### config.mk
export PLATFORM = ihp-sg13g2
export DESIGN_NAME = d16_fetch_flat
export DESIGN_NICKNAME = d
export VERILOG_FILES = /design/src/rtl/d16_fetch_pkg.sv /design/src/rtl/d16_fetch_if.sv /design/src/rtl/d16_fifo.sv /design/src/rtl/d16_fetch.sv /design/src/flat_wrapper.sv
export SDC_FILE = /design/constraint.sdc
export NUM_CORES = 1
export LEC_CHECK = 0
export ABC_AREA = 1
export BUFFER_PORTS_ARGS = -buffer_cell sg13g2_buf_2
export CAP_MARGIN = 20
export CORE_ASPECT_RATIO = 1.75
export CORE_MARGIN = 35
export CORE_UTILIZATION = 47
export CTS_CLUSTER_SIZE = 5
export DETAILED_ROUTE_END_ITERATION = 10
export PLACE_DENSITY = 0.71
export RECOVER_POWER = 25
export REMOVE_ABC_BUFFERS = 1
export SYNTH_ARGS = -nofsm -noshare
export SYNTH_HDL_FRONTEND = slang
export SYNTH_HIERARCHICAL = 1
export SYNTH_SLANG_ARGS = --single-unit
export TNS_END_PERCENT = 10
### constraint.sdc
create_clock -name sys_clk -period 1.7 [get_ports sys_clk]
set_input_delay 0.085 -clock sys_clk [delete_from_list [all_inputs] [get_ports sys_clk]]
set_output_delay 0.085 -clock sys_clk [all_outputs]
set_load 0.1 [all_outputs]
### src/rtl/d16_fetch_pkg.sv
// Shared defaults for the d16 fetch unit: bus widths, queue depth, PC step and reset vector.
package d16_fetch_pkg;
  localparam int D16_ADDR_W     = 16;
  localparam int D16_INS_W      = 32;
  localparam int D16_DEPTH      = 4;
  localparam int D16_INS_STEP   = 4;
  localparam int D16_RESET_ADDR = 0;

  // Occupancy counter width: must be able to represent a completely full queue.
  function automatic int lvl_w(input int depth);
    return $clog2(depth) + 1;
  endfunction
endpackage

### src/rtl/d16_fetch_if.sv
// Fetch unit bus: the instruction-memory read port, the jump input and the decode-side handshake.
interface d16_fetch_if
  import d16_fetch_pkg::*;
#(
  parameter int ADDR_W = D16_ADDR_W,
  parameter int INS_W  = D16_INS_W,
  parameter int DEPTH  = D16_DEPTH
) ();
  logic [ADDR_W-1:0]         ins_a;
  logic                      ins_re;
  logic [INS_W-1:0]          ins_di;
  logic                      jmp;
  logic [ADDR_W-1:0]         jmp_adr;
  logic                      out_valid;
  logic [INS_W-1:0]          out_ins;
  logic [ADDR_W-1:0]         out_pc;
  logic                      out_ready;
  logic [lvl_w(DEPTH)-1:0]   level;

  modport master (
    output ins_a, ins_re, out_valid, out_ins, out_pc, level,
    input  ins_di, jmp, jmp_adr, out_ready
  );

  modport slave (
    input  ins_a, ins_re, out_valid, out_ins, out_pc, level,
    output ins_di, jmp, jmp_adr, out_ready
  );
endinterface

### src/rtl/d16_fifo.sv
// Synchronous FIFO with flush and a registered head; push-to-head latency 1 cycle.
// A push into a full queue is a caller error and is flagged in simulation.
module d16_fifo #(
  parameter int WIDTH = 48,
  parameter int DEPTH = 4
) (
  input  logic                       clk,
  input  logic                       rst_n,
  input  logic                       push,
  input  logic [WIDTH-1:0]           din,
  input  logic                       pop,
  input  logic                       flush,
  output logic [$clog2(DEPTH):0]     level,
  output logic                       valid,
  output logic [WIDTH-1:0]           head
);
  localparam int PTR_W = $clog2(DEPTH);
  localparam int LVL_W = PTR_W + 1;

  logic [WIDTH-1:0] mem [DEPTH];
  logic [PTR_W-1:0] wr_ptr;
  logic [PTR_W-1:0] rd_ptr;
  logic [LVL_W-1:0] count;
  logic             do_pop;

  assign do_pop = pop & (count != '0);

  // Flush wins over everything; a pop in the same cycle is already consumed downstream.
  always_ff @(posedge clk or negedge rst_n) begin
    if (!rst_n) begin
      for (int i = 0; i < DEPTH; i++) mem[i] <= '0;
      wr_ptr <= '0;
      rd_ptr <= '0;
      count  <= '0;
    end else if (flush) begin
      wr_ptr <= '0;
      rd_ptr <= '0;
      count  <= '0;
    end else begin
      if (push) begin
        mem[wr_ptr] <= din;
        wr_ptr      <= wr_ptr + PTR_W'(1);
      end
      if (do_pop) rd_ptr <= rd_ptr + PTR_W'(1);
      count <= count + LVL_W'(push) - LVL_W'(do_pop);
    end
  end

  assign level = count;
  assign valid = (count != '0);
  assign head  = mem[rd_ptr];

  push_not_full: assert property (@(posedge clk) disable iff (!rst_n)
    (push && !flush) |-> (count != LVL_W'(DEPTH)));
endmodule

### src/rtl/d16_fetch.sv
// Prefetching instruction fetch: 2 cycles from issue (or jump) to out_valid, 1 instr/cycle sustained.
// Issues a read only when the queue has credit for it; a taken jump flushes and refetches.
module d16_fetch
  import d16_fetch_pkg::*;
#(
  parameter int                ADDR_W     = D16_ADDR_W,
  parameter int                INS_W      = D16_INS_W,
  parameter int                DEPTH      = D16_DEPTH,
  parameter int                STEP       = D16_INS_STEP,
  parameter logic [ADDR_W-1:0] RESET_ADDR = ADDR_W'(D16_RESET_ADDR)
) (
  input  logic           sys_clk,
  input  logic           sys_rst,
  d16_fetch_if.master    bus
);
  localparam int                LVL_W   = lvl_w(DEPTH);
  localparam logic [ADDR_W-1:0] STEP_A  = ADDR_W'(STEP);
  localparam logic [LVL_W:0]    DEPTH_C = (LVL_W+1)'(DEPTH);

  logic [ADDR_W-1:0]        fa;
  logic [ADDR_W-1:0]        req_pc;
  logic                     req_q;
  logic                     pop;
  logic                     push;
  logic                     issue;
  logic [LVL_W:0]           need;
  logic [LVL_W-1:0]         level;
  logic                     head_vld;
  logic [ADDR_W+INS_W-1:0]  head;

  assign pop = head_vld & bus.out_ready;

  // Slots already committed: queued words plus the one in flight, minus the word leaving now.
  assign need  = {1'b0, level} + (LVL_W+1)'(req_q) - (LVL_W+1)'(pop);
  assign issue = bus.jmp | (need < DEPTH_C);
  assign push  = req_q & ~bus.jmp;

  assign bus.ins_a  = bus.jmp ? bus.jmp_adr : fa;
  assign bus.ins_re = issue;

  always_ff @(posedge sys_clk or negedge sys_rst) begin
    if (!sys_rst) begin
      fa     <= RESET_ADDR;
      req_q  <= 1'b0;
      req_pc <= '0;
    end else begin
      req_q <= issue;
      if (issue) begin
        fa     <= bus.ins_a + STEP_A;
        req_pc <= bus.ins_a;
      end
    end
  end

  d16_fifo #(
    .WIDTH (ADDR_W + INS_W),
    .DEPTH (DEPTH)
  ) u_fifo (
    .clk   (sys_clk),
    .rst_n (sys_rst),
    .push  (push),
    .din   ({req_pc, bus.ins_di}),
    .pop   (pop),
    .flush (bus.jmp),
    .level (level),
    .valid (head_vld),
    .head  (head)
  );

  assign bus.out_valid              = head_vld;
  assign {bus.out_pc, bus.out_ins}  = head;
  assign bus.level                  = level;
endmodule

### src/flat_wrapper.sv
// flat-port wrapper written by rule: the top's interface ports become plain ports
module d16_fetch_flat import d16_fetch_pkg::*;
#(
  parameter int                ADDR_W     = D16_ADDR_W,
  parameter int                INS_W      = D16_INS_W,
  parameter int                DEPTH      = D16_DEPTH,
  parameter int                STEP       = D16_INS_STEP,
  parameter logic [ADDR_W-1:0] RESET_ADDR = ADDR_W'(D16_RESET_ADDR)
)
  (sys_clk, sys_rst, bus_ins_a, bus_ins_re, bus_out_valid, bus_out_ins, bus_out_pc, bus_level, bus_ins_di, bus_jmp, bus_jmp_adr, bus_out_ready);
  d16_fetch_if #(.ADDR_W(ADDR_W), .INS_W(INS_W), .DEPTH(DEPTH)) bus_i ();
  input  logic sys_clk;
  input  logic sys_rst;
  output wire logic [$bits(bus_i.ins_a)-1:0] bus_ins_a;
  output wire logic [$bits(bus_i.ins_re)-1:0] bus_ins_re;
  output wire logic [$bits(bus_i.out_valid)-1:0] bus_out_valid;
  output wire logic [$bits(bus_i.out_ins)-1:0] bus_out_ins;
  output wire logic [$bits(bus_i.out_pc)-1:0] bus_out_pc;
  output wire logic [$bits(bus_i.level)-1:0] bus_level;
  input wire logic [$bits(bus_i.ins_di)-1:0] bus_ins_di;
  input wire logic [$bits(bus_i.jmp)-1:0] bus_jmp;
  input wire logic [$bits(bus_i.jmp_adr)-1:0] bus_jmp_adr;
  input wire logic [$bits(bus_i.out_ready)-1:0] bus_out_ready;
  assign bus_ins_a = bus_i.ins_a;
  assign bus_ins_re = bus_i.ins_re;
  assign bus_out_valid = bus_i.out_valid;
  assign bus_out_ins = bus_i.out_ins;
  assign bus_out_pc = bus_i.out_pc;
  assign bus_level = bus_i.level;
  assign bus_i.ins_di = bus_ins_di;
  assign bus_i.jmp = bus_jmp;
  assign bus_i.jmp_adr = bus_jmp_adr;
  assign bus_i.out_ready = bus_out_ready;
  d16_fetch #(.ADDR_W(ADDR_W), .INS_W(INS_W), .DEPTH(DEPTH), .STEP(STEP), .RESET_ADDR(RESET_ADDR)) u_core (.sys_clk(sys_clk), .sys_rst(sys_rst), .bus(bus_i));
endmodule
### ihp-sg13g2_excerpts/config.mk
# Excerpt of ihp-sg13g2/config.mk
# The design's config.mk overrides what is set with ?=.
export DONT_USE_CELLS += \
sg13g2_lgcp_1 \
sg13g2_sighold \
sg13g2_slgcp_1 \
sg13g2_dfrbp_2
export IO_PLACER_V ?= Metal2
export IO_PLACER_H ?= Metal3
export CORE_MARGIN ?= 17.5
export PLACE_DENSITY ?= 0.65
export MIN_ROUTING_LAYER    ?= Metal2
export MAX_ROUTING_LAYER    ?= Metal5
### ihp-sg13g2_excerpts/tech.lef
# Excerpt of ihp-sg13g2/lef/sg13g2_tech.lef
LAYER Metal2
  TYPE ROUTING ;
  DIRECTION VERTICAL ;
  PITCH 0.48 ;
  WIDTH 0.20 ;
END Metal2
LAYER Metal3
  TYPE ROUTING ;
  DIRECTION HORIZONTAL ;
  PITCH 0.42 ;
  WIDTH 0.20 ;
END Metal3
LAYER Metal4
  TYPE ROUTING ;
  DIRECTION VERTICAL ;
  PITCH 0.48 ;
  WIDTH 0.20 ;
END Metal4
LAYER Metal5
  TYPE ROUTING ;
  DIRECTION HORIZONTAL ;
  PITCH 0.42 ;
  WIDTH 0.20 ;
END Metal5
# Excerpt of ihp-sg13g2/lef/sg13g2_stdcell.lef
SITE CoreSite
  CLASS CORE ;
  SIZE 0.48 BY 3.78 ;
END CoreSite
### ihp-sg13g2_excerpts/setRC.tcl
# Excerpt of ihp-sg13g2/setRC.tcl
# Resistance in kohm and capacitance in pF, per um of wire. Final timing uses extracted values instead.
set_layer_rc -layer Metal2 -resistance 2.53519E-03 -capacitance 1.69121E-04
set_layer_rc -layer Metal3 -resistance 1.54329E-03 -capacitance 1.82832E-04
set_layer_rc -layer Metal4 -resistance 6.31424E-04 -capacitance 1.66454E-04
set_layer_rc -layer Metal5 -resistance 6.84051E-04 -capacitance 8.57431E-05
set_wire_rc -signal -resistance 2.07259E-03 -capacitance 1.73072E-04
set_wire_rc -clock -resistance 2.48603E-03 -capacitance 1.44812E-04
### ihp-sg13g2_excerpts/cells.lib
/* Parts of the Liberty data used for synthesis and timing (excerpt, values as in the source).
   Cells: for some kinds of gate, the type with the most instances after synthesis of run 1. Some
   cells of the worst setup path after layout of run 1 are included. Some of that path's arcs have
   their delay table, with only the index points near the path's slews and loads. Where several
   tables fit an arc's edges, the slowest sets its delay; tables that set no delay on this path are
   left out. Further tables are examples, with their first few index points only. Other cells,
   attributes and tables are omitted. */
/* ihp-sg13g2/lib/sg13g2_stdcell_typ_1p20V_25C.lib */
library (sg13g2_stdcell_typ_1p20V_25C) {
  delay_model : table_lookup;
  capacitive_load_unit (1,pf);
  leakage_power_unit : "1pW";
  time_unit : "1ns";
  voltage_unit : "1V";
  nom_temperature : 25;
  nom_voltage : 1.2;
  operating_conditions (sg13g2_stdcell_typ_1p20V_25C) {
    process : 1;
    temperature : 25;
    voltage : 1.2;
  }
  power_lut_template (POWER_7x7ds1) {
    variable_1 : input_transition_time;
    variable_2 : total_output_net_capacitance;
  }
  lu_table_template (TIMING_DELAY_7x7ds1) {
    variable_1 : input_net_transition;
    variable_2 : total_output_net_capacitance;
  }
  power_lut_template (passive_POWER_7x1ds1) {
    variable_1 : input_transition_time;
  }
  cell (sg13g2_a21oi_1) {
    area : 9.072;
    cell_leakage_power : 114.477;
    pin (Y) {
      direction : "output";
      function : "!((A1*A2)+B1)";
    }
    pin (A1) {
      direction : "input";
      capacitance : 0.00301392;
    }
    pin (A2) {
      direction : "input";
      capacitance : 0.00304949;
    }
    pin (B1) {
      direction : "input";
      capacitance : 0.00287829;
    }
  }
  cell (sg13g2_buf_8) {
    area : 23.5872;
    pin (X) {
      direction : "output";
      function : "A";
      timing () {
        related_pin : "A";
        timing_sense : positive_unate;
        timing_type : combinational;
        cell_fall (TIMING_DELAY_7x7ds1) {
          index_1 ("0.0186, 0.0966, 0.174");
          index_2 ("0.001, 0.1872");
          values ( \
            "0.0630408, 0.128584", \
            "0.100198, 0.166951", \
            "0.124937, 0.193854" \
          );
        }
      }
    }
    pin (A) {
      direction : "input";
      capacitance : 0.00856578;
    }
  }
  cell (sg13g2_dfrbpq_1) {
    area : 48.9888;
    cell_leakage_power : 510.516;
    pin (Q) {
      direction : "output";
      function : "IQ";
      timing () {
        related_pin : "CLK";
        timing_sense : non_unate;
        timing_type : rising_edge;
        cell_rise (TIMING_DELAY_7x7ds1) {
          index_1 ("0.0186, 0.0966");
          index_2 ("0.0234, 0.039, 0.0648");
          values ( \
            "0.221556, 0.264872, 0.336742", \
            "0.259702, 0.303134, 0.374646" \
          );
        }
      }
    }
    pin (CLK) {
      direction : "input";
      capacitance : 0.00276968;
      internal_power () {
        rise_power (passive_POWER_7x1ds1) {
          index_1 ("0.0186, 0.0966, 0.174");
          values ( \
            "0.0110468, 0.0106605, 0.0106869" \
          );
        }
      }
    }
    pin (D) {
      direction : "input";
      capacitance : 0.00141962;
    }
    pin (RESET_B) {
      direction : "input";
      capacitance : 0.00508666;
    }
    ff (IQ,IQN) {
      clear : "RESET_B'";
      clocked_on : "CLK";
      next_state : "D";
    }
  }
  cell (sg13g2_nand2_1) {
    area : 7.2576;
    cell_leakage_power : 81.2456;
    pin (Y) {
      direction : "output";
      function : "!(A*B)";
      internal_power () {
        related_pin : "B";
        rise_power (POWER_7x7ds1) {
          index_1 ("0.0186, 0.0966");
          index_2 ("0.001, 0.0234, 0.039");
          values ( \
            "0.00191815, 0.00206323, 0.00203896", \
            "0.00176814, 0.00192937, 0.00193448" \
          );
        }
      }
    }
    pin (A) {
      direction : "input";
      capacitance : 0.00288593;
    }
    pin (B) {
      direction : "input";
      capacitance : 0.00297812;
    }
  }
  cell (sg13g2_nand2_2) {
    area : 10.8864;
    pin (Y) {
      direction : "output";
      function : "!(A*B)";
      timing () {
        related_pin : "A";
        timing_sense : negative_unate;
        timing_type : combinational;
        cell_fall (TIMING_DELAY_7x7ds1) {
          index_1 ("0.0186, 0.0966, 0.174");
          index_2 ("0.001, 0.0468, 0.078");
          values ( \
            "0.027759, 0.128487, 0.194985", \
            "0.0486642, 0.169885, 0.237191", \
            "0.0604594, 0.205843, 0.277278" \
          );
        }
      }
    }
    pin (A) {
      direction : "input";
      capacitance : 0.00559162;
    }
    pin (B) {
      direction : "input";
      capacitance : 0.00571313;
    }
  }
  cell (sg13g2_nor2_1) {
    area : 7.2576;
    pin (Y) {
      direction : "output";
      function : "!(A+B)";
      timing () {
        related_pin : "B";
        timing_sense : negative_unate;
        timing_type : combinational;
        cell_fall (TIMING_DELAY_7x7ds1) {
          index_1 ("0.0966, 0.174");
          index_2 ("0.001, 0.0234, 0.039");
          values ( \
            "0.0431965, 0.119781, 0.157191", \
            "0.0545436, 0.154157, 0.198188" \
          );
        }
      }
    }
    pin (A) {
      direction : "input";
      capacitance : 0.00304068;
    }
    pin (B) {
      direction : "input";
      capacitance : 0.00291906;
    }
  }
  cell (sg13g2_nor2_2) {
    area : 10.8864;
    pin (Y) {
      direction : "output";
      function : "!(A+B)";
      timing () {
        related_pin : "B";
        timing_sense : negative_unate;
        timing_type : combinational;
        cell_fall (TIMING_DELAY_7x7ds1) {
          index_1 ("0.0966, 0.174");
          index_2 ("0.001, 0.0234");
          values ( \
            "0.0386333, 0.0870498", \
            "0.0485818, 0.112864" \
          );
        }
      }
    }
    pin (A) {
      direction : "input";
      capacitance : 0.00580332;
    }
    pin (B) {
      direction : "input";
      capacitance : 0.00560432;
    }
  }
  cell (sg13g2_nor4_2) {
    area : 21.7728;
    pin (Y) {
      direction : "output";
      function : "!(A+B+C+D)";
      timing () {
        related_pin : "D";
        timing_sense : negative_unate;
        timing_type : combinational;
        cell_rise (TIMING_DELAY_7x7ds1) {
          index_1 ("0.0186, 0.0966, 0.174");
          index_2 ("0.001, 0.0468");
          values ( \
            "0.0622659, 0.339914", \
            "0.0865372, 0.365531", \
            "0.10441, 0.392836" \
          );
        }
      }
    }
    pin (A) {
      direction : "input";
      capacitance : 0.00575888;
    }
    pin (B) {
      direction : "input";
      capacitance : 0.00571716;
    }
    pin (C) {
      direction : "input";
      capacitance : 0.00567206;
    }
    pin (D) {
      direction : "input";
      capacitance : 0.00553397;
    }
  }
  cell (sg13g2_o21ai_1) {
    area : 9.072;
    cell_leakage_power : 126.64;
    pin (Y) {
      direction : "output";
      function : "!((A1+A2)*B1)";
      timing () {
        related_pin : "B1";
        timing_sense : negative_unate;
        timing_type : combinational;
        when : "(!A1 * A2)";
        cell_rise (TIMING_DELAY_7x7ds1) {
          index_1 ("0.0186, 0.0966");
          index_2 ("0.001, 0.0234, 0.039");
          values ( \
            "0.0262113, 0.103863, 0.156151", \
            "0.049992, 0.147256, 0.200681" \
          );
        }
      }
    }
    pin (A1) {
      direction : "input";
      capacitance : 0.00337155;
    }
    pin (A2) {
      direction : "input";
      capacitance : 0.0033406;
    }
    pin (B1) {
      direction : "input";
      capacitance : 0.00320963;
    }
  }
}
==> Yosys cells after proc, flatten, opt, wreduce, memory -nomap -nowiden <==
Cells that the tools add are included.
{ "op_classes": {"n_lt_le_gt_ge": 4, "n_bitwise": 7, "n_mux": 12, "n_addsub": 7, "n_reduce_logical": 5} }
{ "ops": {"columns": ["cell", "n"], "rows": [
  ["192-bit bitwise mux", 1],
  ["48-bit two-way mux", 3],
  ["48-bit binary-select mux with 2-bit select", 1],
  ["48-bit demux with 2-bit select", 1],
  ["16-bit by 3-bit adder with 16-bit output (second input constant)", 1],
  ["16-bit two-way mux", 1],
  ["2-bit two-way mux", 4],
  ["3-bit greater-or-equal comparator (second input constant)", 2],
  ["2-bit inverter with 3-bit output", 2],
  ["2-bit by 1-bit adder with 2-bit output (second input constant)", 2],
  ["3-bit by 1-bit adder with 4-bit output", 1],
  ["4-bit by 3-bit less-than comparator with 1-bit output (second input constant)", 1],
  ["2-bit nonzero test", 2],
  ["4-bit by 1-bit subtractor with 4-bit output", 1],
  ["3-bit by 1-bit adder with 3-bit output", 1],
  ["1-bit bitwise AND", 3],
  ["3-bit by 1-bit less-than comparator with 1-bit output (second input constant)", 1],
  ["3-bit two-way mux", 1],
  ["3-bit nonzero test", 1],
  ["3-bit by 1-bit subtractor with 3-bit output", 1],
  ["2-bit AND reduction", 1],
  ["1-bit logical AND", 1],
  ["1-bit inverter", 1],
  ["1-bit OR", 1]
]} }
{ "word_totals": {"wordCells": 45, "out_inout_bits": 69, "inputBits": 52, "register_bits": 232} }

==> Longest topological paths before layout <==
Gate-level depths: netlist of run 1.
{ "logic_depth": {"word_depth": 6, "ltp_mapped": 12, "mapped_depth_nobuf": 12} }

==> By module <==
The synthesis of run 1 kept the hierarchy.
{ "modules_own_cells": {"columns": ["module", "seq_area_each_um2", "n_inst", "area_per_inst_um2", "cells_per_inst"], "rows": [
  ["d16_fifo", 9748.8, 1, 16598.1, 991],
  ["d16_fetch", 1518.7, 1, 3013.7, 202]
]} }

==> Worst setup path before layout of run 1 <==
OpenSTA, ideal clock, no wires.
{ "synth_timing": {"path_kind": "reg-to-reg", "start": "register u_core.u_fifo.count[1] (netlist: u_core/u_fifo/level[1])", "end": "register u_core.fa[7]", "required_time_ps": 1557, "synth_period_minus_slack_ps": 2336, "stages_incl_launch_ff": 11, "t_arrival_ps": 2193, "slack_ps": -636, "path_buffers": 2, "setup_time_ps": 143, "cell_sequence": "dfrbpq_1 nor2_2 nand2_1 nand2_1 nor4_1 nor2_1 o21ai_1 nand2_1 buf_1 buf_1 a21oi_1"} }
{ "synth_between": {"elab_chain_cells": 5, "elab_cells_between_ends": 6, "classes_between": "add/sub (2); order compare (1); bitwise (2); reduce/logical (1)"} }
{ "synth_lines": {"columns": ["element", "line", "source"], "rows": [
  ["start: declaration", "d16_fifo.sv:23", "logic [LVL_W-1:0] count;"],
  ["start signal: assignment", "d16_fifo.sv:45", "count <= count + LVL_W'(push) - LVL_W'(do_pop);"],
  ["3-bit nonzero test", "d16_fifo.sv:50", "assign valid = (count != '0);"],
  ["named net bus_out_valid", "flat_wrapper.sv:16", "output wire logic [$bits(bus_i.out_valid)-1:0] bus_out_valid;"],
  ["1-bit bitwise AND", "d16_fetch.sv:31", "assign pop = head_vld & bus.out_ready;"],
  ["4-bit by 1-bit subtractor with 4-bit output", "d16_fetch.sv:34", "assign need = {1'b0, level} + (LVL_W+1)'(req_q) - (LVL_W+1)'(pop);"],
  ["4-bit by 3-bit less-than comparator with 1-bit output", "d16_fetch.sv:35", "assign issue = bus.jmp | (need < DEPTH_C);"],
  ["1-bit OR", "d16_fetch.sv:35", null],
  ["named net bus_ins_re", "flat_wrapper.sv:15", "output wire logic [$bits(bus_i.ins_re)-1:0] bus_ins_re;"],
  ["end signal: assignment", "d16_fetch.sv:49", "fa <= bus.ins_a + STEP_A;"],
  ["end: declaration", "d16_fetch.sv:20", "logic [ADDR_W-1:0] fa;"]
]} }
The timed path passes the listed nets, and every way through them passes these cells.
A chain may end at the register's enable or synchronous reset.

==> Worst setup path in the final report of run 1 <==
{ "layout_timing": {"start": "register u_core.u_fifo.count[2] (netlist: u_core/u_fifo/level[2])", "end": "output bus_ins_re"} }
{ "layout_between": {"elab_chain_cells": 5, "elab_cells_between_ends": 6, "classes_between": "add/sub (2); order compare (1); bitwise (2); reduce/logical (1)"} }
{ "layout_lines": {"columns": ["element", "line"], "rows": [
  ["branches (longest 2 deep; another with 3-bit by 1-bit adder with 4-bit output)", null],
  ["4-bit by 1-bit subtractor with 4-bit output (*)", "d16_fetch.sv:34"],
  ["4-bit by 3-bit less-than comparator with 1-bit output (*)", "d16_fetch.sv:35"],
  ["1-bit OR (*)", "d16_fetch.sv:35"],
  ["end: declaration", "flat_wrapper.sv:15"]
]} }
Every way passes the cells marked *.

==> The excerpt's cells in the synthesized netlist of run 1 <==
{ "synth_cells_by_type": {"columns": ["lib_cell", "n", "total_area_um2"], "rows": [
  ["nand2_1", 317, 2300.7],
  ["dfrbpq_1", 230, 11267.4],
  ["o21ai_1", 204, 1850.7],
  ["a21oi_1", 114, 1034.2],
  ["nor2_1", 32, 232.2],
  ["buf_8", 20, 471.7],
  ["nand2_2", 4, 43.5],
  ["nor2_2", 2, 21.8],
  ["types not in the excerpt (22)", 270, 2389.6],
  ["total", 1193, 19611.8]
]} }

==> Cell delays on the worst setup path of the routed design of run 1 <==
With extracted wires. A load is pins plus wire; the timer also models wire resistance, so a delay can differ from the table's value at that load.
{ "layout_launch": {"path_kind": "reg-to-output", "launch_clk_at_ns": 0.3106} }
{ "layout_arcs": {"columns": ["lib_cell", "pins", "edges", "wire_delay_in_ns", "input_transition_ns", "load_cap_pF", "cell_delay_ns"], "rows": [
  ["dfrbpq_1", "CLK to Q", "rise to rise", 0.0000, 0.0215, 0.0248, 0.2266],
  ["nor2_2", "B to Y", "rise to fall", 0.0003, 0.1065, 0.0134, 0.0679],
  ["nand2_1", "A to Y", "fall to rise", 0.0000, 0.0446, 0.0080, 0.0520],
  ["nand2_1", "A to Y", "rise to fall", 0.0001, 0.0475, 0.0101, 0.0794],
  ["nor4_2", "D to Y", "fall to rise", 0.0001, 0.0707, 0.0074, 0.1174],
  ["nor2_1", "B to Y", "rise to fall", 0.0000, 0.1252, 0.0060, 0.0665],
  ["o21ai_1", "B1 to Y", "fall to rise", 0.0001, 0.0446, 0.0098, 0.0671],
  ["nand2_2", "A to Y", "rise to fall", 0.0002, 0.1316, 0.0195, 0.1072],
  ["buf_4", "A to X", "fall to fall", 0.0003, 0.0849, 0.0303, 0.1146],
  ["buf_2", "A to X", "fall to fall", 0.0007, 0.0383, 0.0406, 0.1230],
  ["buf_8", "A to X", "fall to fall", 0.0012, 0.0747, 0.1082, 0.1261]
]} }
{ "layout_path_end": {"t_arrival_ns": 1.4640, "required_time_ns": 1.6150, "slack_ns": 0.1510} }

==> results_dict.tcl, run 1 <==
set metrics [dict create \
    period_needed_ps 1550 \
    nets 1557 \
    numClockSinks 230 \
    vias 9322 \
    grt_pass1_wl_mm 62.6 \
    grt_pass1_vias 9123 \
    avgSynthCellArea_um2 16.4 \
    portBuffers 120 \
    maxCapViolations 0 \
    cts_setup_buffers 0 \
    path_class "reg2out" \
    hold_violations 0 \
    worstMarginPinSlew_ps 440 \
    path_cells "nor2_2 -> nand2_1 -> nand2_1 -> nor4_2 -> nor2_1 -> o21ai_1 -> nand2_2 -> buf_4 -> buf_2 -> buf_8" \
    drcViolationCount 0 \
    synth.distinct_cells 30 \
    vdd_drop_max_uv 11700 \
    slew_violations 0 \
    fp.dieW_um 224 \
    worst_ep_arrival_time_ps 1460 \
    dp_hpwl_mm 30.9 \
    wl_per_cell_um 27.1 \
    tap_cells 0 \
    powerDensity_nw_per_um2 1010 \
    crit_path_top_delay_cell "dfrbpq_1" \
    dpl.cell_count 1432 \
    finalSetupViolations 0 \
    start_util_pct 48.1 \
    antenna_cells 0 \
    clk_pin_slew_ps 20 \
    fmax_mhz 646 \
    drt_wl_total_mm 40.8 \
    overflow 0 \
    synth_cells 1193 \
    clk_path_buf_depth 3 \
    yosys.area.top_type "dfrbpq_1" \
    period_share_pct 91.1 \
    drive_above_1_share_pct 16.5 \
    core_area_um2 40800 \
    critPathMaxStageDelay_ps 230 \
    netlist_top_cells_count "nand2_1 (317), dfrbpq_1 (230), o21ai_1 (204), a21oi_1 (114), inv_1 (77)" \
    drv_fanout 0 \
    drtPass1Iterations 5 \
    grt_max_degree 9 \
    synth_area_um2 19600 \
    synth_top_area_share_pct 57.5 \
    ant_nets 0 \
    yosysWarnings 5 \
    critical_path_depth 10 \
    insertion_delay_ps 320 \
    status "finished clean" \
    drt_iter0_drc 504 \
    h-tree-depth 3 \
    synth-main-ff-cell "dfrbpq_1" \
    ios 121 \
    crit_path_end_kind "output pin" \
    worstHoldPathCells 3 \
    grtUsageTotal_pct 6.92 \
    cp_max_fo 8 \
    gp_congestion 0.517 \
    tritoncts "done" \
    p_leak_uw 1.17 \
    critPathLaunchType "flip-flop" \
    area_growth_pct 31.4 \
    tns_ps 0 \
    cts_made_buffers 55 \
    die_area_um2 76400 \
    cp.required_ps 1620 \
    viasPerCell 6.19 \
    p_total_uw 26000 \
    path_buf_inv 3 \
    antenna_found_initial 0 \
    final_core_util_pct 63.2 \
    reg2regPathDepth 8 \
    yosysMostFrequentCell "nand2_1" \
    clockRootBuffer "buf_8" \
    relSlewSlack_pct 82.4 \
    layout.cells.non_filler 1505 \
    skew_ps 6.01 \
    synth.area.top_cells "dfrbpq_1 (57%), nand2_1 (12%), o21ai_1 (9.4%)" \
    hold_path.class "in2reg" \
    path_delay_family "simple AND/OR/NAND/NOR gates" \
    cpMostUsedCell "nand2_1" \
    die_h_um 340 \
    synth_seq_area_share_pct 57.5 \
    ys_seq_elements 230 \
    rows 70 \
]
[worst reg2reg max path, stage delays in order (launching register included)]
cell	delay, ps
dfrbpq_1	210
nor2b_1	200
inv_4	60
nor2_2	90
nand3_1	380
buf_4	210
buf_2	110
nand2_1	60
o21ai_1	60
[cells by family (layout without fill, tap and decap cells)]
kind of cell	Yosys count	in the layout	share of synthesized area, %
AND/OR/NAND/NOR	419	419	16.5
AO/OA/AOI/OAI	368	368	17.5
flip-flops	230	230	57.5
buffers and inverters	166	478	7.72
multiplexers	5	5	0.463
XOR/XNOR	5	5	0.370
[area by class of cell]
| cell class | instances | area, um2 |
|---|---|---|
| clock buffers | 57 | 2390 |
| multi-input cells | 797 | 6850 |
| flip-flops and latches | 230 | 11300 |
| fillers | 1980 | 15000 |
| repair buffers | 339 | 4800 |
| inverters | 82 | 466 |
[power by group]
part,switching [uW],internal (uW)
sequential,731,10200
combinational,5080,3700
clock,1840,4460
[flip-flops by register name, summed over array words and instances (netlist names)]
signal / flops
u_core/u_fifo/rd_ptr: 2
u_core/u_fifo/mem: 192
u_core/req_pc: 14
u_core/u_fifo/wr_ptr: 2
u_core/fa: 16
u_core/req_q: 1
u_core/u_fifo/level: 3
[path summary, 6_finish.rpt]
check,startpoint,end,slack (ps)
max in group asynchronous,sys_rst,u_core/u_fifo/mem[33],660
setup / recovery,u_core/u_fifo/level[2],bus_ins_re,150
setup reg to reg,u_core/req_q,u_core/u_fifo/mem[169],190
hold reg to reg,u_core/u_fifo/mem[35],u_core/u_fifo/mem[35],290
hold / removal,bus_ins_di[20],u_core/u_fifo/mem[20],10
min in group asynchronous,sys_rst,u_core/u_fifo/mem[31],190
[timing repair]
item                                   CTS  global route
resized for setup                        4             6
hold buffers                            15             1
endpoints found under the hold margin   41             1
pin swaps                                0             2
setup endpoints to repair                1            10
[placed cells by master (no fill, tap or decap), drive strengths merged]
cell type	n
o21ai	204
dfrbpq	230
nor2	34
mux2	5
a21o	2
a21oi	114
nand3	21
nand2	321
nor3	10
and2	1
nand4	2
a22oi	48
nor4	1
inv	82
nand3b	1
buf	380
nor2b	6
xnor2	4
dlygate4sd3	16
xor2	1
nand2b	22
[routing by layer]
metal	up-vias	track usage (%)	wire length [um]
Metal5	-	0	3
Metal3	209	10.1	16800
Metal1	4797	-	-
Metal2	4314	18.4	22800
Metal4	2	0.0502	1260
[stage by stage]
step                      instance area [um2]  hold slack [ps]  setup WS, ps
after CTS                               25800             1.09          56.7
after global routing                    25800             1.20         -13.6
after global placement                  23100              276          95.6
final                                   25800             13.8           151
after detailed placement                23100              281          46.8
after floorplan                         18600              144         -1480
No activity file was read; power rests on OpenSTA's default activity.
==> run 2: changes to the inputs <==
- CELL_PAD_IN_SITES_DETAIL_PLACEMENT: not set -> 0
- CELL_PAD_IN_SITES_GLOBAL_PLACEMENT: not set -> 1
- PLACE_DENSITY: 0.71 -> 0.85
==> run 2 against run 1 <==
Clock skew is 2.1 ps higher; total power fell by 0.41%; first-iteration DRC count rose by 4.2%; maximum frequency is 2.9% lower; final area fell by 0.81%; count of clock-buffer cells in the layout unchanged; combinational power fell by 0.6%; via count is 1.6% lower; sequential cell count unchanged; register-to-register slack lost 20 ps.
==> results_dict.tcl, run 2 (synthesis gave the netlist of run 1 again) <==
set metrics [dict create \
    path_cells "buf_1 -> buf_1 -> a21oi_1 -> a22oi_1 -> buf_16" \
    grt_pass1_wl_mm 62.4 \
    worstHoldPathCells 3 \
    p_leak_uw 1.18 \
    cp_max_fo 8 \
    critPathMaxStageDelay_ps 290 \
    cpMostUsedCell "buf_1" \
    clockRootBuffer "buf_8" \
    vdd_drop_max_uv 20800 \
    dpl.cell_count 1421 \
    clk_pin_slew_ps 20 \
    layout_setup_ws_ps 104 \
    reg2reg_to "u_core/u_fifo/mem[134]" \
    core_area_um2 40800 \
    largest_reg_flops 192 \
    relSlewSlack_pct 84.6 \
    hold_path.class "in2reg" \
    rsz0062_at_grt "yes" \
    finalSetupViolations 0 \
    worstMarginPinSlew_ps 387 \
    portBuffers 120 \
    antenna_cells 0 \
    rows 70 \
    ff_latch_area_um2 11300 \
    skew_ps 8.06 \
    period_needed_ps 1600 \
    multi_input_area_um2 6850 \
    nets 1544 \
    ios 121 \
    area_growth_pct 30.3 \
    cp.required_ps 1620 \
    min_to "u_core/u_fifo/mem[117]" \
    critPathLaunchType "flip-flop" \
    maxCapViolations 0 \
    drcViolationCount 0 \
    largestRegisters "u_core/u_fifo/mem (192), u_core/fa (16), u_core/req_pc (14)" \
    reg2reg_from "u_core/req_q" \
    viasPerCell 6.15 \
    grt_pass1_vias 9180 \
    insertion_delay_ps 310 \
    crit_path_end_kind "output pin" \
    status "finished clean" \
    r2r_setup_slack_ps 170 \
    hold_slack_ps 18.2 \
    worst_ep_arrival_time_ps 1510 \
    period_share_pct 93.9 \
    path_buf_inv 3 \
    drtPass1Iterations 4 \
    die_h_um 340 \
    cts_made_buffers 55 \
    pre_cts_ws_ps 113 \
    tap_cells 0 \
    reg2regPathDepth 8 \
    ant_nets 0 \
    path_class "reg2out" \
    numClockSinks 230 \
    gp_congestion 0.520 \
    fmax_mhz 627 \
    drt_wl_total_mm 40.5 \
    hold_violations 0 \
    fp.dieW_um 224 \
    drv_fanout 0 \
    vias 9176 \
    final_core_util_pct 62.7 \
    start_util_pct 48.1 \
    crit_path_top_delay_cell "dfrbpq_1" \
    antenna_found_initial 0 \
    wl_per_cell_um 27.1 \
    grt_max_degree 9 \
    overflow 0 \
    powerDensity_nw_per_um2 1010 \
    h-tree-depth 3 \
    layout_common_cells "nand2_1 (316), dfrbpq_1 (227), o21ai_1 (204)" \
    die_area_um2 76400 \
    final_common_cell "nand2_1" \
    largest_register "u_core/u_fifo/mem" \
    tritoncts "done" \
    layout.cells.non_filler 1492 \
    nFillCells 2027 \
    slew_violations 0 \
    drt_iter0_drc 525 \
    drive_above_1_share_pct 15.3 \
    hp-start "bus_ins_di[21]" \
    clk_path_buf_depth 3 \
    path_delay_family "buffers and inverters" \
    grtUsageTotal_pct 6.85 \
    dp_hpwl_mm 30.9 \
]
run 2: tightest hold or removal path, stage by stage:
cell and delay (ps):
buf_2 60, inv_1 70, o21ai_1 70
run 2: metrics by stage:
step           power [uW]  TNS [ps]  area (um2)
6_report            25900         0       25600
4_1_cts             26000         0       25500
5_1_grt             26800      -103       25600
3_3_place_gp        19500         0       22900
3_5_place_dp        19700         0       22900
2_1_floorplan       15500   -269980       18600
run 2: cell type report:
type	count	share of cell area, %
Clock buffer	57	9.35
Timing Repair Buffer	326	17.9
Inverter	82	1.82
Sequential cell	230	44.1
Multi-Input combinational cell	797	26.8
run 2: worst max-delay path by stage:
stage                                        from                      to  slack [ps]  cells past startpoint
after CTS                 u_core/u_fifo/rd_ptr[0]         bus_out_ins[25]           6                      6
final                     u_core/u_fifo/rd_ptr[0]         bus_out_ins[21]         100                      5
after floorplan            u_core/u_fifo/level[1]           u_core/fa[15]       -1480                     11
after global routing      u_core/u_fifo/rd_ptr[0]         bus_out_ins[23]         -30                      5
after detailed placement                  bus_jmp           u_core/fa[14]         110                     11
after global placement                    bus_jmp  u_core/u_fifo/mem[136]         160                     10
run 2: timing repair:
item                       CTS  global route
setup buffers                0             0
pin swaps                    0             4
setup endpoints to repair    1            22
hold endpoints to repair    28             1
resized for setup            3            12
hold buffers                13             1
run 2: report_power, final:
group | internal, uW | switching, uW
registers | 10200 | 706
clock network | 4460 | 1810
logic | 3660 | 5070
total | 18300 | 7590
run 2: metal layers:
| layer | wire [um] | up-vias | global-route usage (%) |
|---|---|---|---|
| Metal1 | - | 4761 | - |
| Metal2 | 22700 | 4227 | 18.1 |
| Metal3 | 16700 | 188 | 10.1 |
| Metal4 | 1090 | 0 | 0 |
| Metal5 | 0 | - | 0 |
==> run 3: changes to the inputs <==
- CORE_UTILIZATION: 47 -> 42
- PLACE_DENSITY: 0.85 -> 0.8
- clock period: 1.7 -> 1.3 ns (I/O delays scaled with it)
==> run 3 against run 2 <==
The run now ends with setup timing unresolved; largest cell class unchanged; first-iteration DRC count is 27% lower; total power is 37% higher; critical path depth is 9 higher; non-clock buffer count is 73 higher; utilization fell by 3.2 points; setup slack got worse by 200 ps; count of clock-buffer cells in the layout is the same; clock power increased by 42%; routed wire length grew 7.4%; clock skew shrank 3.1 ps; sequential power up 31%; final area increased by 6.3%.
==> results_dict.tcl, run 3 (synthesis gave the netlist of run 1 again) <==
set metrics [dict create \
    status "finished with violations" \
    violations "setup timing" \
    drive_above_1_share_pct 22.3 \
    final_core_util_pct 59.6 \
    portBuffers 120 \
    p_comb_share_pct 34.5 \
    antenna_cells 0 \
    die_h_um 356 \
    r2r_setup_slack_ps -90 \
    fmax_mhz 718 \
    cp.required_ps 1450 \
    hold_violations 0 \
    switchingPower_uw 10300 \
    clock_power_share_pct 25.1 \
    antenna_found_initial 0 \
    hold_slack_ps 44.7 \
    overflow 0 \
    period_needed_ps 1390 \
    largest_register "u_core/u_fifo/mem" \
    layout_common_cells "nand2_1 (310), dfrbpq_1 (224), o21ai_1 (204)" \
    drv_fanout 0 \
    hold_path.class "in2reg" \
    p_sw_share_pct 29.1 \
    numClockSinks 230 \
    viasPerCell 6.07 \
    startpoint "u_core/u_fifo/level[1]" \
    critPathLaunchType "flip-flop" \
    clockRootBuffer "buf_16" \
    vias 9498 \
    hp-start "bus_ins_di[25]" \
    nets 1617 \
    period_share_pct 107 \
    path_cells "nor2_2 -> buf_1 -> buf_1 -> buf_1 -> buf_1 -> buf_2 -> buf_8 -> nor3_2 -> nor2b_2 -> nor2b_2 -> nand2_2 -> nand2_1 -> nand2b_2 -> nor2b_2" \
    area_growth_pct 38.6 \
    largest_reg_flops 192 \
    reg2reg_to "u_core/u_fifo/level[2]" \
    powerDensity_nw_per_um2 1300 \
    reg2reg_from "u_core/u_fifo/level[1]" \
    reg2regPathDepth 14 \
    core_area_um2 45700 \
    nFillCells 2258 \
    drt-metal2-wl_mm 23.4 \
    maxCapViolations 0 \
    tap_cells 0 \
    insertion_delay_ps 270 \
    min_to "u_core/u_fifo/mem[25]" \
    grt_pass1_wl_mm 66.7 \
    ios 121 \
    grt_pass1_vias 9638 \
    finalSetupViolations 20 \
    worstMarginPinSlew_ps 287 \
    largestRegisters "u_core/u_fifo/mem (192), u_core/fa (16), u_core/req_pc (14)" \
    drt_iter0_drc 384 \
    final_common_cell "nand2_1" \
    grtUsageTotal_pct 6.77 \
    worst_ep_arrival_time_ps 1540 \
    drt_wl_total_mm 43.5 \
    grt_max_degree 9 \
    gp_congestion 0.513 \
    slew_violations 0 \
    crit_path_top_delay_cell "dfrbpq_1" \
    start_util_pct 43.0 \
    wl_metal4_mm 1.10 \
    p_int_uw 25100 \
    cts_made_buffers 55 \
    path_class "reg2reg" \
    critPathMaxStageDelay_ps 180 \
    cpMostUsedCell "buf_1" \
    route.metal3.wl_mm 19.0 \
    seq_power_share_pct 40.4 \
    skew_ps 4.98 \
    layout_setup_ws_ps -92.8 \
    h-tree-depth 3 \
    wl_per_cell_um 27.8 \
    cp_max_fo 3 \
    rsz0062_at_grt "yes" \
    drtPass1Iterations 5 \
    fp.dieW_um 233 \
    p_leak_uw 1.43 \
    drcViolationCount 0 \
    clk_pin_slew_ps 20 \
    ant_nets 0 \
    worstHoldPathCells 3 \
    vdd_drop_max_uv 25500 \
    rows 74 \
    relSlewSlack_pct 88.6 \
    clk_path_buf_depth 3 \
    dp_hpwl_mm 31.9 \
    p_total_uw 35400 \
    crit_path_end_kind "flip-flop" \
    die_area_um2 83000 \
    tritoncts "done" \
]
[run 3: cell count changes in the layout (fill, tap and decap cells not counted), moves of 5 or more]
cell	before	now
buf_1	164	156
nor2_2	2	7
nand2_2	5	11
buf_4	10	35
buf_16	96	111
a21oi_2	0	8
dlygate4sd3_1	14	5
a21oi_1	114	106
nand2_1	316	310
nor2_1	32	27
buf_8	11	25
buf_2	88	124
[run 3: layout make-up]
| type | instances | area, um2 | share of cell area (%) |
|---|---|---|---|
| inverter | 82 | 479 | 1.76 |
| multi-input combinational | 797 | 6960 | 25.6 |
| sequential | 230 | 11300 | 41.5 |
| clock buffer | 57 | 2590 | 9.51 |
| timing repair buffer | 399 | 5890 | 21.7 |
[run 3: worst max path at each step]
stage          slack [ps]                endpoint  depth (start not counted)
2_1_floorplan       -1880           u_core/fa[15]                         11
3_3_place_gp          -40           u_core/fa[14]                         14
3_5_place_dp         -130  u_core/u_fifo/mem[163]                         11
4_1_cts               -90           bus_out_pc[9]                          7
5_1_grt              -170  u_core/u_fifo/level[2]                         13
6_report              -90  u_core/u_fifo/level[2]                         14
[run 3: layer usage]
layer   GRT usage, %  vias to the layer above  part of all wire [%]
Metal2          17.0                     4416                    54
Metal1             -                     4912                     -
Metal3          10.6                      168                    44
Metal5             0                        -                 0.011
Metal4         0.164                        2                   2.5
[run 3: repair_timing]
action | CTS | global route
gates resized for setup | 48 | 73
hold buffers | 4 | 1
endpoints found under the hold margin | 5 | 2
pin swaps | 20 | 43
setup buffers | 16 | 23
setup endpoints to repair | 64 | 195
[run 3: critical path, delay by kind of cell (launching register included)]
kind	cells	cell delay [ps]
buf+inv	6	460
flops	1	180
simple gates	8	640
[run 3: power by group through the flow]
stage | combinational (uW) | clock, uW | sequential, uW
floorplan | 6040 | 0 | 14200
CTS | 12000 | 8930 | 14300
detailed placement | 11600 | 0 | 14300
global route | 13000 | 9200 | 14500
finish | 12200 | 8890 | 14300
global placement | 11500 | 0 | 14300
[run 3: stage by stage]
step	setup TNS [ps]	instances	area [um2]	worst slack, ps
floorplan	-379400	1109	18600	-1880
global placement	-139	1464	23600	-42.4
detailed placement	-1750	1466	23600	-134
CTS	-3020	1542	26700	-89.5
global route	-6100	1565	27200	-167
finish	-413	1565	27200	-92.8
